File: src/rtl/lsu_pkg.sv
// lsu_pkg: encodings, FSM states and lane helper functions for lsu_mc
package lsu_pkg;
  localparam logic [2:0] LD_LW = 3'b000, LD_LH = 3'b001, LD_LB = 3'b010, LD_LHU = 3'b011, LD_LBU = 3'b100;
  localparam logic [1:0] ST_NONE = 2'b00, ST_SW = 2'b01, ST_SH = 2'b10, ST_SB = 2'b11;
  typedef enum logic [1:0] {S_IDLE, S_REQ, S_RESP, S_DONE} state_t;
  function automatic logic [3:0] base_mask(input logic [1:0] sz);
    return sz == ST_SW ? 4'b1111 : sz == ST_SH ? 4'b0011 : 4'b0001;
  endfunction
  function automatic logic [31:0] extend(input logic [2:0] ld, input logic [31:0] d);
    return ld == LD_LH  ? {{16{d[15]}}, d[15:0]} :
           ld == LD_LB  ? {{24{d[7]}}, d[7:0]} :
           ld == LD_LHU ? {16'b0, d[15:0]} :
           ld == LD_LBU ? {24'b0, d[7:0]} : d;
  endfunction
endpackage

File: src/rtl/lsu_lane_align.sv
// lsu_lane_align: store byte-lane mask/data shift and two-beat load merge/extend
module lsu_lane_align import lsu_pkg::*; (
  input  logic [1:0]  off,
  input  logic [1:0]  sz,
  input  logic [2:0]  ld,
  input  logic [31:0] wdata,
  input  logic [31:0] beat1,
  input  logic [31:0] beat2,
  output logic [7:0]  mask,
  output logic [63:0] wdata_sh,
  output logic [31:0] rdata
);
  logic [31:0] merged;
  assign mask = {4'b0, base_mask(sz)} << off;
  assign wdata_sh = {32'b0, wdata} << {off, 3'b000};
  assign merged = 32'({beat2, beat1} >> {off, 3'b000});
  assign rdata = extend(ld, merged);
endmodule

File: src/rtl/lsu_mc.sv
// lsu_mc: multi-cycle load/store unit on a req/gnt/rvalid bus; define LSU_MISALIGN_SPLIT_EN to split misaligned accesses into two beats
module lsu_mc import lsu_pkg::*; #(
  parameter int ADDR_W      = 32,
  parameter int TIMEOUT_CYC = 64,
  parameter int RD_ADDR_W   = 5
) (
  input  logic                 clk,
  input  logic                 rst,
  input  logic                 lsu_valid_i,
  output logic                 lsu_ready_o,
  input  logic [ADDR_W-1:0]    addr_i,
  input  logic [2:0]           ld_cntr_i,
  input  logic [1:0]           st_cntr_i,
  input  logic [31:0]          wdata_i,
  input  logic [RD_ADDR_W-1:0] rd_addr_i,
  output logic                 dmem_req,
  input  logic                 dmem_gnt,
  output logic [ADDR_W-1:0]    dmem_addr,
  output logic                 dmem_we,
  output logic [3:0]           dmem_be,
  output logic [31:0]          dmem_wdata,
  input  logic                 dmem_rvalid,
  input  logic [31:0]          dmem_rdata,
  input  logic                 dmem_err,
  output logic                 done_o,
  output logic                 reg_write_o,
  output logic [RD_ADDR_W-1:0] rd_addr_o,
  output logic [31:0]          rdata_o,
  output logic                 err_o,
  output logic                 misalign_o
);
  localparam int TW = $clog2(TIMEOUT_CYC + 2);
  state_t state, state_n;
  logic [ADDR_W-1:0] addr_q;
  logic [2:0] ld_q;
  logic [1:0] sz_q, sz;
  logic [31:0] wdata_q, buf1, buf2, ld_data;
  logic [RD_ADDR_W-1:0] rd_q;
  logic [TW-1:0] tcnt;
  logic [7:0] mask8;
  logic [63:0] wdata64;
  logic we_q, err_q, mis_q, beat, two;
  logic accept, is_st, word, half, mis, ill, skip, to_hit;
  assign accept = lsu_valid_i && state == S_IDLE;
  assign is_st = st_cntr_i != ST_NONE;
  assign word = is_st ? st_cntr_i == ST_SW : ld_cntr_i == LD_LW;
  assign half = is_st ? st_cntr_i == ST_SH : ld_cntr_i == LD_LH || ld_cntr_i == LD_LHU;
  assign sz = is_st ? st_cntr_i : word ? ST_SW : half ? ST_SH : ST_SB;
  assign mis = word && addr_i[1:0] != 2'b00 || half && addr_i[1:0] == 2'b11;
  assign ill = !is_st && ld_cntr_i > LD_LBU;
`ifdef LSU_MISALIGN_SPLIT_EN
  localparam bit SPLIT = 1'b1;
  logic beat_q, two_q;
  always_ff @(posedge clk)
    if (rst) {beat_q, two_q} <= 2'b00;
    else if (accept) {beat_q, two_q} <= {1'b0, mis};
    else if (state == S_RESP && dmem_rvalid && two_q) beat_q <= 1'b1;
  assign beat = beat_q;
  assign two = two_q;
`else
  localparam bit SPLIT = 1'b0;
  assign beat = 1'b0;
  assign two = 1'b0;
`endif
  assign skip = ill || mis && !SPLIT;
  assign to_hit = TIMEOUT_CYC != 0 && int'(tcnt) + 1 == TIMEOUT_CYC &&
                  (state == S_REQ && !dmem_gnt || state == S_RESP && !dmem_rvalid);
  lsu_lane_align u_align (
    .off(addr_q[1:0]), .sz(sz_q), .ld(ld_q), .wdata(wdata_q), .beat1(buf1), .beat2(buf2),
    .mask(mask8), .wdata_sh(wdata64), .rdata(ld_data)
  );
  always_ff @(posedge clk)
    state <= rst ? S_IDLE : state_n;
  always_comb begin
    state_n = state;
    case (state)
      S_IDLE:  state_n = accept ? (skip ? S_DONE : S_REQ) : S_IDLE;
      S_REQ:   state_n = dmem_gnt ? S_RESP : to_hit ? S_DONE : S_REQ;
      S_RESP:  state_n = dmem_rvalid ? (two && !beat ? S_REQ : S_DONE) : to_hit ? S_DONE : S_RESP;
      default: state_n = S_IDLE;
    endcase
  end
  always_ff @(posedge clk)
    if (rst || state_n != state || dmem_gnt || dmem_rvalid) tcnt <= '0;
    else if (state == S_REQ || state == S_RESP) tcnt <= tcnt + 1'b1;
  always_ff @(posedge clk)
    if (rst) begin
      {addr_q, ld_q, sz_q, wdata_q, rd_q, we_q, err_q, mis_q, buf1, buf2} <= '0;
    end else if (accept) begin
      {addr_q, ld_q, sz_q, wdata_q, rd_q, we_q} <= {addr_i, ld_cntr_i, sz, wdata_i, rd_addr_i, is_st};
      err_q <= skip;
      mis_q <= mis;
    end else if (state == S_RESP && dmem_rvalid) begin
      buf1 <= beat ? buf1 : dmem_rdata;
      buf2 <= beat ? dmem_rdata : buf2;
      err_q <= err_q | dmem_err;
    end else if (to_hit) begin
      err_q <= 1'b1;
    end
  assign lsu_ready_o = state == S_IDLE;
  assign dmem_req = state == S_REQ;
  assign dmem_addr = dmem_req ? {addr_q[ADDR_W-1:2] + (ADDR_W-2)'(beat), 2'b00} : '0;
  assign dmem_we = dmem_req && we_q;
  assign dmem_be = dmem_req ? (beat ? mask8[7:4] : mask8[3:0]) : 4'b0;
  assign dmem_wdata = dmem_we ? (beat ? wdata64[63:32] : wdata64[31:0]) : 32'b0;
  assign done_o = state == S_DONE;
  assign reg_write_o = done_o && !we_q && !err_q;
  assign rd_addr_o = done_o ? rd_q : '0;
  assign rdata_o = reg_write_o ? ld_data : 32'b0;
  assign err_o = done_o && err_q;
  assign misalign_o = done_o && mis_q;
endmodule

File: config.mk
export PLATFORM = asap7
export DESIGN_NAME = lsu_mc
export DESIGN_NICKNAME = d
export VERILOG_FILES = /design/src/rtl/lsu_pkg.sv /design/src/rtl/lsu_lane_align.sv /design/src/rtl/lsu_mc.sv
export SDC_FILE = /design/constraint.sdc
export NUM_CORES = 1
export LEC_CHECK = 0
export BUFFER_PORTS_ARGS = -buffer_cell BUFx2_ASAP7_75t_R
export CAP_MARGIN = 20
export CORE_UTILIZATION = 41
export CORNER = TC
export CTS_CLUSTER_DIAMETER = 50
export DETAILED_ROUTE_END_ITERATION = 16
export PLACE_DENSITY = 0.66
export SLEW_MARGIN = 20
export SYNTH_ARGS = -nofsm -noshare
export SYNTH_HDL_FRONTEND = slang
export SYNTH_SLANG_ARGS = --single-unit
File: constraint.sdc
# times in ps, capacitances in fF
create_clock -name clk -period 420 [get_ports clk]
set_input_delay 21 -clock clk [delete_from_list [all_inputs] [get_ports clk]]
set_output_delay 21 -clock clk [all_outputs]
set_load 2 [all_outputs]
==> results of run 1 <==
-- layer usage --
layer  wire length (µm)  global-route usage (%)  vias up
M3                 1206                   19.39      620
M1                    -                       -     3594
M7                    0                       0        -
M2                 1028                   23.93     4681
M4                  305                   4.463      113
M6                    0                       0        0
M5                   98                   2.711        0
-- logic make-up (layout without fill, tap and decap cells) --
group	after synthesis	after routing
AO/OA/AOI/OAI	242	242
XOR/XNOR	6	6
buffers and inverters	129	568
flip-flops	118	118
other	1	2
AND/OR/NAND/NOR	298	298
-- sequential cells by signal, indices dropped and copies added (netlist names) --
name / cells
rd_q: 5
wdata_q: 32
addr_q: 32
tcnt: 7
ld_q: 3
sz_q: 2
state: 2
buf1: 32
mis_q: 1
we_q: 1
err_q: 1
-- through the flow --
| stage | setup slack (ps) | util (%) | power [mW] | cells |
|---|---|---|---|---|
| after detailed placement | 111.4 | 48.48 | 0.7133 | 1070 |
| after global placement | 113.6 | 48.48 | 0.7130 | 1070 |
| after floorplan | 162.8 | - | 0.6672 | 795 |
| final | 24.60 | 58.85 | 1.191 | 1346 |
| after CTS | 23.59 | 57.91 | 1.186 | 1316 |
| after global routing | 10.80 | 58.85 | 1.221 | 1346 |
-- cell usage in the layout (no fill, tap or decap), types with 3 or more instances in the layout --
cell type	netlist	final
INVx1	57	56
BUFx24	0	3
OA21x2	52	52
DFFHQNx1	118	116
AND4x1	9	9
BUFx2	55	466
INVx5	0	3
AND2x2	15	15
OAI21x1	4	4
AND3x1	27	27
BUFx10	0	20
AOI21x1	4	4
OR2x2	26	26
XOR2x2	4	4
NAND2x1	144	144
AO21x1	15	15
OR3x1	13	13
OA211x2	163	163
BUFx3	13	8
NOR2x1	57	57
BUFx6f	1	4
-- path summary, 6_finish.rpt --
check	end	slack, ps	depth (start not counted)
worst max register to register	addr_q[2]$_SDFFE_PP0P_	102	5
worst min-delay path	state[0]$_SDFF_PP0_	3	5
worst max-delay path	dmem_wdata[14]	25	4
worst min register to register	tcnt[5]$_SDFFE_PP0P_	67	2
-- worst max-delay path, stage by stage, from the launching register on --
cell      delay (ps)
DFFHQNx1          82
INVx2             30
AND3x1            91
AND4x1            53
BUFx2             23
-- power by group through the flow --
stage	clock network [mW]	logic, mW	registers [mW]
after global placement	0	0.275	0.438
after global routing	0.459	0.333	0.430
after detailed placement	0	0.276	0.437
after CTS	0.448	0.310	0.428
after floorplan	0	0.237	0.430
final	0.445	0.318	0.428
-- cell type report --
class                           instances  area (µm²)  share of cell area, %
Timing Repair Buffer                  477       35.18                  25.78
Tap cell                              112       3.266                  2.393
Multi-Input combinational cell        546       54.59                  40.00
Tie cell                                2     0.08748                0.06410
Inverter                               59       2.654                  1.944
Sequential cell                       118       34.44                  25.24
Clock inverter                          5      0.4520                 0.3312
Clock buffer                           27       5.803                  4.252
==> results.py, run 1 <==
metrics = {
    "setup_path": {
        "path_max_fanout": 25,
        "end_kind": "output port",
        "path_class": "register to output port",
        "worstPathRequired_ps": 399,
        "rr_startpoint": "state[1]$_SDFF_PP0_",
        "startpoint": "state[0]$_SDFF_PP0_",
        "cp-start-kind": "register",
        "worstPathArrival_ps": 374,
    },
    "global_routing": {
        "grt-ovfl-total": 0,
        "grt_max_degree": 73,
        "grt_first_pass_wirelength_um": 4065,
        "grt_pass1_vias": 8335,
        "track_usage_pct": 10.30,
    },
    "cells_and_area": {
        "area_growth_pct": 40.56,
        "nets": 1333,
        "nFillCells": 1203,
        "antennaDiodeCount": 0,
        "stdcell_area_um2": 136.5,
        "drive_gt1_share_pct": 63.37,
    },
    "sta": {
        "tightest_slew_ps": 172.6,
        "setup_viol": 0,
        "holdWs_ps": 2.585,
        "fin_skew_ps": 5.368,
        "slew_headroom_pct": 46.05,
        "hold_viol": 0,
        "max_freq_ghz": 2.529,
        "fin_tns_setup_ps": 0,
        "drv_slew": 0,
        "rsz0062_at_grt": "false",
        "fin_crit_sh_pct": 94.14,
        "fin_crit_ps": 395.4,
    },
    "die": {
        "num_rows": 56,
        "fp.dieW_um": 17.39,
        "start_util_pct": 41.87,
        "die_h_um": 17.39,
        "die-area_um2": 302.3,
        "io_pins": 224,
        "core_um2": 231.9,
    },
    "min_path": {
        "hp-start": "lsu_valid_i",
        "hold_class": "input pin to register",
    },
    "power_and_ir_drop": {
        "p_per_area_mw_per_mm2": 8725,
        "p_int_uw": 854.1,
        "clkPwrFrac_pct": 37.4,
        "pwr-share-comb_pct": 26.7,
        "power_switching_uw": 336.4,
        "switching_share_pct": 28.26,
        "p_leak_nw": 130.4,
        "ir_drop_mv": 3.360,
        "power_frac_seq_pct": 35.9,
    },
    "routing": {
        "vias_per_cell": 6.692,
        "first_pass_iters": 4,
        "drc": 0,
        "num_vias": 9008,
        "wl_per_cell_um": 1.961,
        "ant_nets": 0,
        "drt_iter0_drc": 192,
        "wl_um": 2639,
    },
    "outcome": {
        "outcome": "finished, final reports clean",
    },
    "clocking": {
        "clkSinkCount": 118,
        "clock_path_buffers": 2,
        "cts_made_buffers": 17,
        "cts_setup_buffers": 0,
        "clock_latency_ps": 83,
        "cts_resized": 0,
        "cts_tree": "built",
        "cts_hold_buf": 214,
        "clockRootBuffer": "BUFx4",
        "clk_pin_slew_ps": 15,
        "h-tree-depth": 4,
    },
    "synth": {
        "synthesis.area_um2": 97.09,
        "synth_seq_area_share_pct": 35.44,
        "synth_most_common_cell": "OA211x2",
        "synthArstFlopShare_pct": 0,
        "syn_inst": 794,
        "avgSynthCellArea_um2": 0.1223,
        "yosysTopAreaCell": "DFFHQNx1",
        "synthSimpleGateAreaFrac_pct": 27.32,
        "synth_common_cells": "OA211x2, NAND2x1, DFFHQNx1",
        "synthAdderAreaFrac_pct": 0,
        "ys_ff_latch": 118,
        "yosys.area_share.xor_xnor_pct": 0.9911,
        "synth_comb_area_leader": "compound AO/OA/AOI/OAI gates",
        "ys_top_cells_by_area": "DFFHQNx1, OA211x2, NAND2x1",
        "synth_ff_type": "DFFHQNx1",
        "synth_top_area_share_pct": 35.44,
        "synth_cell_type_count": 32,
        "synth-compound-area-share_pct": 27.92,
        "yosys_warnings": 1,
    },
    "placed_design": {
        "dpl.hpwl_um": 1709,
        "place_congestion": 0.5619,
        "placed_area_um2": 112.4,
        "placement.io_buffers": 221,
    },
    "flow_run": {
        "cap_violations": 0,
    },
}
No activity file was read; power rests on OpenSTA's default activity.
==> run 2, diff against run 1 <==
--- a/config.mk
+++ b/config.mk
@@ -11,8 +11,10 @@
 export CORNER = TC
 export CTS_CLUSTER_DIAMETER = 50
 export DETAILED_ROUTE_END_ITERATION = 16
-export PLACE_DENSITY = 0.66
+export PLACE_DENSITY = 0.65
 export SLEW_MARGIN = 20
 export SYNTH_ARGS = -nofsm -noshare
 export SYNTH_HDL_FRONTEND = slang
+export SYNTH_HIERARCHICAL = 1
+export SYNTH_MINIMUM_KEEP_SIZE = 0
 export SYNTH_SLANG_ARGS = --single-unit
==> results.py, run 2 <==
metrics = {
    "routing": {
        "vias_per_cell": 6.386,
        "num_vias": 10050,
        "wl_m3_um": 1306,
        "wl_um": 2896,
        "drt_iter0_drc": 332,
        "wl_m2_um": 1140,
        "wl_per_cell_um": 1.840,
        "drc": 0,
        "ant_nets": 0,
        "first_pass_iters": 4,
        "wl_m4_um": 333,
    },
    "min_path": {
        "min_path_cells": 4,
        "worstHoldEndpoint": "addr_q[29]$_SDFFE_PP0P_",
        "hold_class": "input pin to register",
        "hp-start": "addr_i[29]",
    },
    "power_and_ir_drop": {
        "ir_drop_mv": 3.084,
        "p_leak_nw": 150.2,
        "p_per_area_mw_per_mm2": 8024,
    },
    "placed_design": {
        "dpl.hpwl_um": 1917,
        "place_congestion": 0.5595,
        "placement.io_buffers": 221,
        "placed_area_um2": 127.0,
        "placedCellCount": 1273,
    },
    "die": {
        "start_util_pct": 41.69,
        "fp.dieW_um": 18.45,
        "core_um2": 265.9,
        "die_h_um": 18.45,
        "io_pins": 224,
        "num_rows": 60,
        "die-area_um2": 340.2,
    },
    "cells_and_area": {
        "area_growth_pct": 37.67,
        "antennaDiodeCount": 0,
        "final_cell_mix": "BUFx2, OA211x2, AND2x2",
        "final_cells": 1574,
        "drive_gt1_share_pct": 62.10,
        "stdcell_area_um2": 152.7,
        "final_common_cell": "BUFx2",
        "nets": 1553,
    },
    "setup_path": {
        "cpMaxStageDelayCell": "OA211x2",
        "worstPathRequired_ps": 399,
        "cp-start-kind": "register",
        "reg2reg_to": "buf1[1]$_SDFFE_PP0P_",
        "path_class": "register to output port",
        "end_kind": "output port",
        "critical_path_buf_inv_count": 3,
        "worstPathArrival_ps": 378,
        "slowest_delay_ps": 65,
        "rr_startpoint": "state[0]$_SDFF_PP0_",
        "path_max_fanout": 24,
        "cp_top_family": "compound AO/OA/AOI/OAI gates",
        "cp_cell_sequence": "INVx2 -> INVx3 -> AO211x2 -> OA211x2 -> OR3x1 -> AND2x2 -> BUFx2",
        "reg2reg_slack_ps": 95,
        "rr_worst_depth": 5,
        "worstSetupPathDepth": 7,
    },
    "global_routing": {
        "grt_first_pass_wirelength_um": 4423,
        "grt-ovfl-total": 0,
        "track_usage_pct": 9.801,
        "grt_pass1_vias": 9214,
        "grt_max_degree": 77,
    },
    "synth": {
        "syn_inst": 970,
        "synthesis.area_um2": 110.9,
        "yosys_warnings": 33,
        "avgSynthCellArea_um2": 0.1143,
    },
    "clocking": {
        "clkSinkCount": 118,
        "clk_pin_slew_ps": 15,
        "cts_made_buffers": 17,
        "h-tree-depth": 4,
        "clockRootBuffer": "BUFx4",
        "clock_latency_ps": 83,
        "cts_tree": "built",
        "clock_path_buffers": 2,
    },
    "sta": {
        "rsz0062_at_grt": "false",
        "max_freq_ghz": 2.505,
        "fin_crit_ps": 399.1,
        "tightest_slew_ps": 156.1,
        "fin_skew_ps": 5.654,
        "hold_viol": 0,
        "fin_crit_sh_pct": 95.03,
        "fin_tns_setup_ps": 0,
        "slew_headroom_pct": 51.21,
        "drv_slew": 0,
        "setup_viol": 0,
    },
    "flow_run": {
        "cap_violations": 0,
    },
    "outcome": {
        "outcome": "finished, final reports clean",
    },
}
==> run 2: cell count changes in the layout (fill, tap and decap cells not counted), sizes merged, moves of 15 or more <==
cell,previous run,this run
AND2,17,130
AO21,16,49
AOI211,1,18
BUF,504,532
INV,64,126
NAND2,144,102
OA21,52,21
OA211,163,148
OR2,26,44
OR3,13,28
TIELO,2,34
==> run 2: tightest hold or removal path, stage by stage <==
cell,delay [ps]
BUFx2,15
BUFx2,17
BUFx2,17
OA211x2,30
==> run 2: through the flow <==
step	hold WS, ps	total power [mW]	setup WS [ps]	util, %
finish	3.079	1.225	20.87	57.40
detailed placement	49.88	0.7685	79.39	47.76
floorplan	18.17	0.7206	144.0	-
global placement	49.93	0.7680	88.37	47.76
global route	0.05808	1.261	2.420	57.40
CTS	0.04960	1.216	14.32	56.07
==> run 2: area by class of cell <==
class	instances	area (µm²)
well taps	120	3.499
flip-flops and latches	118	34.41
inverters	120	5.380
clock inverters	6	0.5540
fillers	1379	113.3
repair buffers	506	37.49
tie cells	34	1.487
multi-input cells	644	64.56
clock buffers	26	5.278
==> run 2: power by group <==
part,internal (mW),switching (mW),leakage [nW]
combinational,0.208,0.184,115
clock,0.266,0.152,8.53
sequential,0.392,0.0233,26.5
total,0.866,0.359,150
==> run 2: how the worst max path moves through the flow <==
stage,slack [ps],startpoint,end
after global placement,88,addr_q[1]$_SDFFE_PP0P_,rdata_o[17]
final,21,addr_q[1]$_SDFFE_PP0P_,rdata_o[25]
after CTS,14,state[0]$_SDFF_PP0_,rdata_o[6]
after global routing,2,addr_q[0]$_SDFFE_PP0P_,rdata_o[18]
after detailed placement,79,addr_q[1]$_SDFFE_PP0P_,rdata_o[25]
after floorplan,144,addr_q[1]$_SDFFE_PP0P_,rdata_o[20]
==> run 2: per-layer routing <==
layer  vias up  global-route usage [%]  share of wire, %
M7           -                       0                 0
M6           0                       0             0.035
M5           2                   3.004               3.9
M4         120                   4.608                11
M3         629                   17.98                45
M2        5181                   22.72                39
M1        4119                       -                 -
==> run 2: what timing repair did <==
action                     in CTS  in global routing
hold endpoints to repair      112                 47
setup endpoints to repair      16                 46
hold buffers                  221                 47
resized for setup               0                  2
setup buffers                   1                  0
==> run 3, diff against run 2 <==
--- a/config.mk
+++ b/config.mk
@@ -12,6 +12,7 @@
 export CTS_CLUSTER_DIAMETER = 50
 export DETAILED_ROUTE_END_ITERATION = 16
 export PLACE_DENSITY = 0.65
+export REMOVE_ABC_BUFFERS = 1
 export SLEW_MARGIN = 20
 export SYNTH_ARGS = -nofsm -noshare
 export SYNTH_HDL_FRONTEND = slang
==> results.py, run 3 (synthesis gave the netlist of run 2 again) <==
metrics = {
    "routing": {
        "first_pass_iters": 3,
        "wl_m2_um": 1111,
        "wl_um": 2883,
        "wl_m4_um": 319,
        "wl_m3_um": 1355,
        "wl_per_cell_um": 1.802,
        "num_vias": 10080,
        "drc": 0,
        "ant_nets": 0,
        "drt_iter0_drc": 287,
        "vias_per_cell": 6.299,
    },
    "min_path": {
        "worstHoldEndpoint": "tcnt[4]$_SDFFE_PP0P_",
        "hp-start": "dmem_rvalid",
        "min_path_cells": 5,
        "hold_class": "input pin to register",
    },
    "die": {
        "die-area_um2": 340.2,
        "io_pins": 224,
        "core_um2": 265.9,
        "start_util_pct": 41.69,
        "num_rows": 60,
        "die_h_um": 18.45,
        "fp.dieW_um": 18.45,
    },
    "power_and_ir_drop": {
        "ir_drop_mv": 3.455,
        "p_per_area_mw_per_mm2": 7832,
        "p_leak_nw": 152.6,
    },
    "placed_design": {
        "dpl.hpwl_um": 1788,
        "placement.io_buffers": 221,
        "place_ws_ps": 58.28,
        "place_congestion": 0.5548,
    },
    "setup_path": {
        "cp-start-kind": "register",
        "reg2reg_to": "wdata_q[4]$_SDFFE_PP0P_",
        "cpMaxStageDelayCell": "DFFHQNx1",
        "worstPathArrival_ps": 382,
        "reg2reg_slack_ps": 78,
        "cp_cell_sequence": "INVx4 -> BUFx10 -> NAND2x1 -> OA211x2 -> NOR2x1 -> AO21x1 -> AND2x2 -> BUFx2",
        "slowest_delay_ps": 67,
        "rr_worst_depth": 6,
        "path_class": "register to output port",
        "end_kind": "output port",
        "path_max_fanout": 75,
        "worstPathRequired_ps": 399,
        "rr_startpoint": "state[1]$_SDFF_PP0_",
    },
    "global_routing": {
        "grt_pass1_vias": 9602,
        "grt_first_pass_wirelength_um": 4473,
        "busiest_layer": "M2",
        "grt_max_degree": 103,
        "m2_usage_pct": 21.66,
        "grt-ovfl-total": 0,
        "track_usage_pct": 9.852,
        "use_m3_pct": 19.16,
        "grtUsagem4_pct": 4.779,
    },
    "sta": {
        "fin_skew_ps": 7.765,
        "drv_slew": 0,
        "fin_crit_ps": 402.7,
        "fin_tns_setup_ps": 0,
        "tightest_slew_ps": 229.2,
        "setup_viol": 0,
        "timing.final.ws_setup_ps": 17.30,
        "rsz0062_at_grt": "false",
        "slew_headroom_pct": 28.38,
        "fin_crit_sh_pct": 95.88,
        "max_freq_ghz": 2.483,
        "hold_viol": 0,
    },
    "cells_and_area": {
        "nets": 1579,
        "seq_area_um2": 34.41,
        "antennaDiodeCount": 0,
        "area_growth_pct": 39.46,
        "final_cell_mix": "BUFx2, OA211x2, AND2x2",
        "drive_gt1_share_pct": 62.70,
        "multi_input_area_um2": 64.56,
        "nFillCells": 1444,
        "final_common_cell": "BUFx2",
    },
    "clocking": {
        "clockRootBuffer": "BUFx4",
        "clock_latency_ps": 86,
        "clk_pin_slew_ps": 16,
        "clkSinkCount": 118,
        "h-tree-depth": 4,
        "cts_tree": "built",
        "clock_path_buffers": 2,
        "cts_made_buffers": 17,
    },
    "outcome": {
        "outcome": "finished, final reports clean",
    },
    "flow_run": {
        "cap_violations": 0,
    },
}
==> run 3: how the worst max path moves through the flow <==
stage / start / end / depth (start not counted)
2_1_floorplan: addr_q[1]$_SDFFE_PP0P_ / rdata_o[16] / 6
6_report: addr_q[1]$_SDFFE_PP0P_ / rdata_o[12] / 8
3_5_place_dp: addr_q[1]$_SDFFE_PP0P_ / rdata_o[25] / 7
5_1_grt: state[0]$_SDFF_PP0_ / rdata_o[5] / 5
4_1_cts: addr_q[1]$_SDFFE_PP0P_ / rdata_o[25] / 7
3_3_place_gp: addr_q[1]$_SDFFE_PP0P_ / rdata_o[30] / 7
==> run 3: power breakdown <==
part / internal [mW] / switching [mW]
Sequential: 0.391 / 0.0234
Combinational: 0.221 / 0.187
Clock: 0.212 / 0.176
Total: 0.824 / 0.387
==> run 3: per-layer routing <==
layer	vias to the layer above	part of all wire, %
M4	105	11
M2	5251	39
M5	0	3.4
M3	548	47
M6	0	0
M7	-	0
M1	4174	-
==> run 3: final cells by class <==
class,instances,area share (%)
clock buffers,19,2.508
repair buffers,530,25.44
multi-input cells,645,41.75
well taps,120,2.263
repair inverters,1,0.03771
tie cells,34,0.9617
inverters,120,3.498
flip-flops and latches,118,22.25
clock inverters,13,1.292
==> run 3: metrics by stage <==
stage | area [µm²] | hold slack, ps | power [mW] | instances | util [%]
2_1_floorplan | 105.7 | 18.17 | 0.7133 | 916 | -
4_1_cts | 152.3 | -29.13 | 1.204 | 1570 | 57.29
3_3_place_gp | 127.2 | 47.43 | 0.7676 | 1275 | 47.83
6_report | 154.6 | 3.040 | 1.211 | 1600 | 58.15
5_1_grt | 154.6 | 0.04149 | 1.246 | 1600 | 58.15
3_5_place_dp | 127.2 | 47.60 | 0.7682 | 1275 | 47.83
==> run 3: timing repair <==
action | CTS | global route
resized for setup | 1 | 2
cloned | 0 | 2
setup endpoints to repair | 16 | 24
endpoints found under the hold margin | 112 | 27
pin swaps | 0 | 1
setup buffers | 1 | 1
hold buffers | 262 | 27
==> run 3: worst max-delay path, delay by kind of cell (launching register included) <==
kind | cells | cell delay, ps
DFF | 1 | 67
AOI/OAI and AO/OA | 2 | 53
and+or+nand+nor | 3 | 63
buffers and inverters | 3 | 87
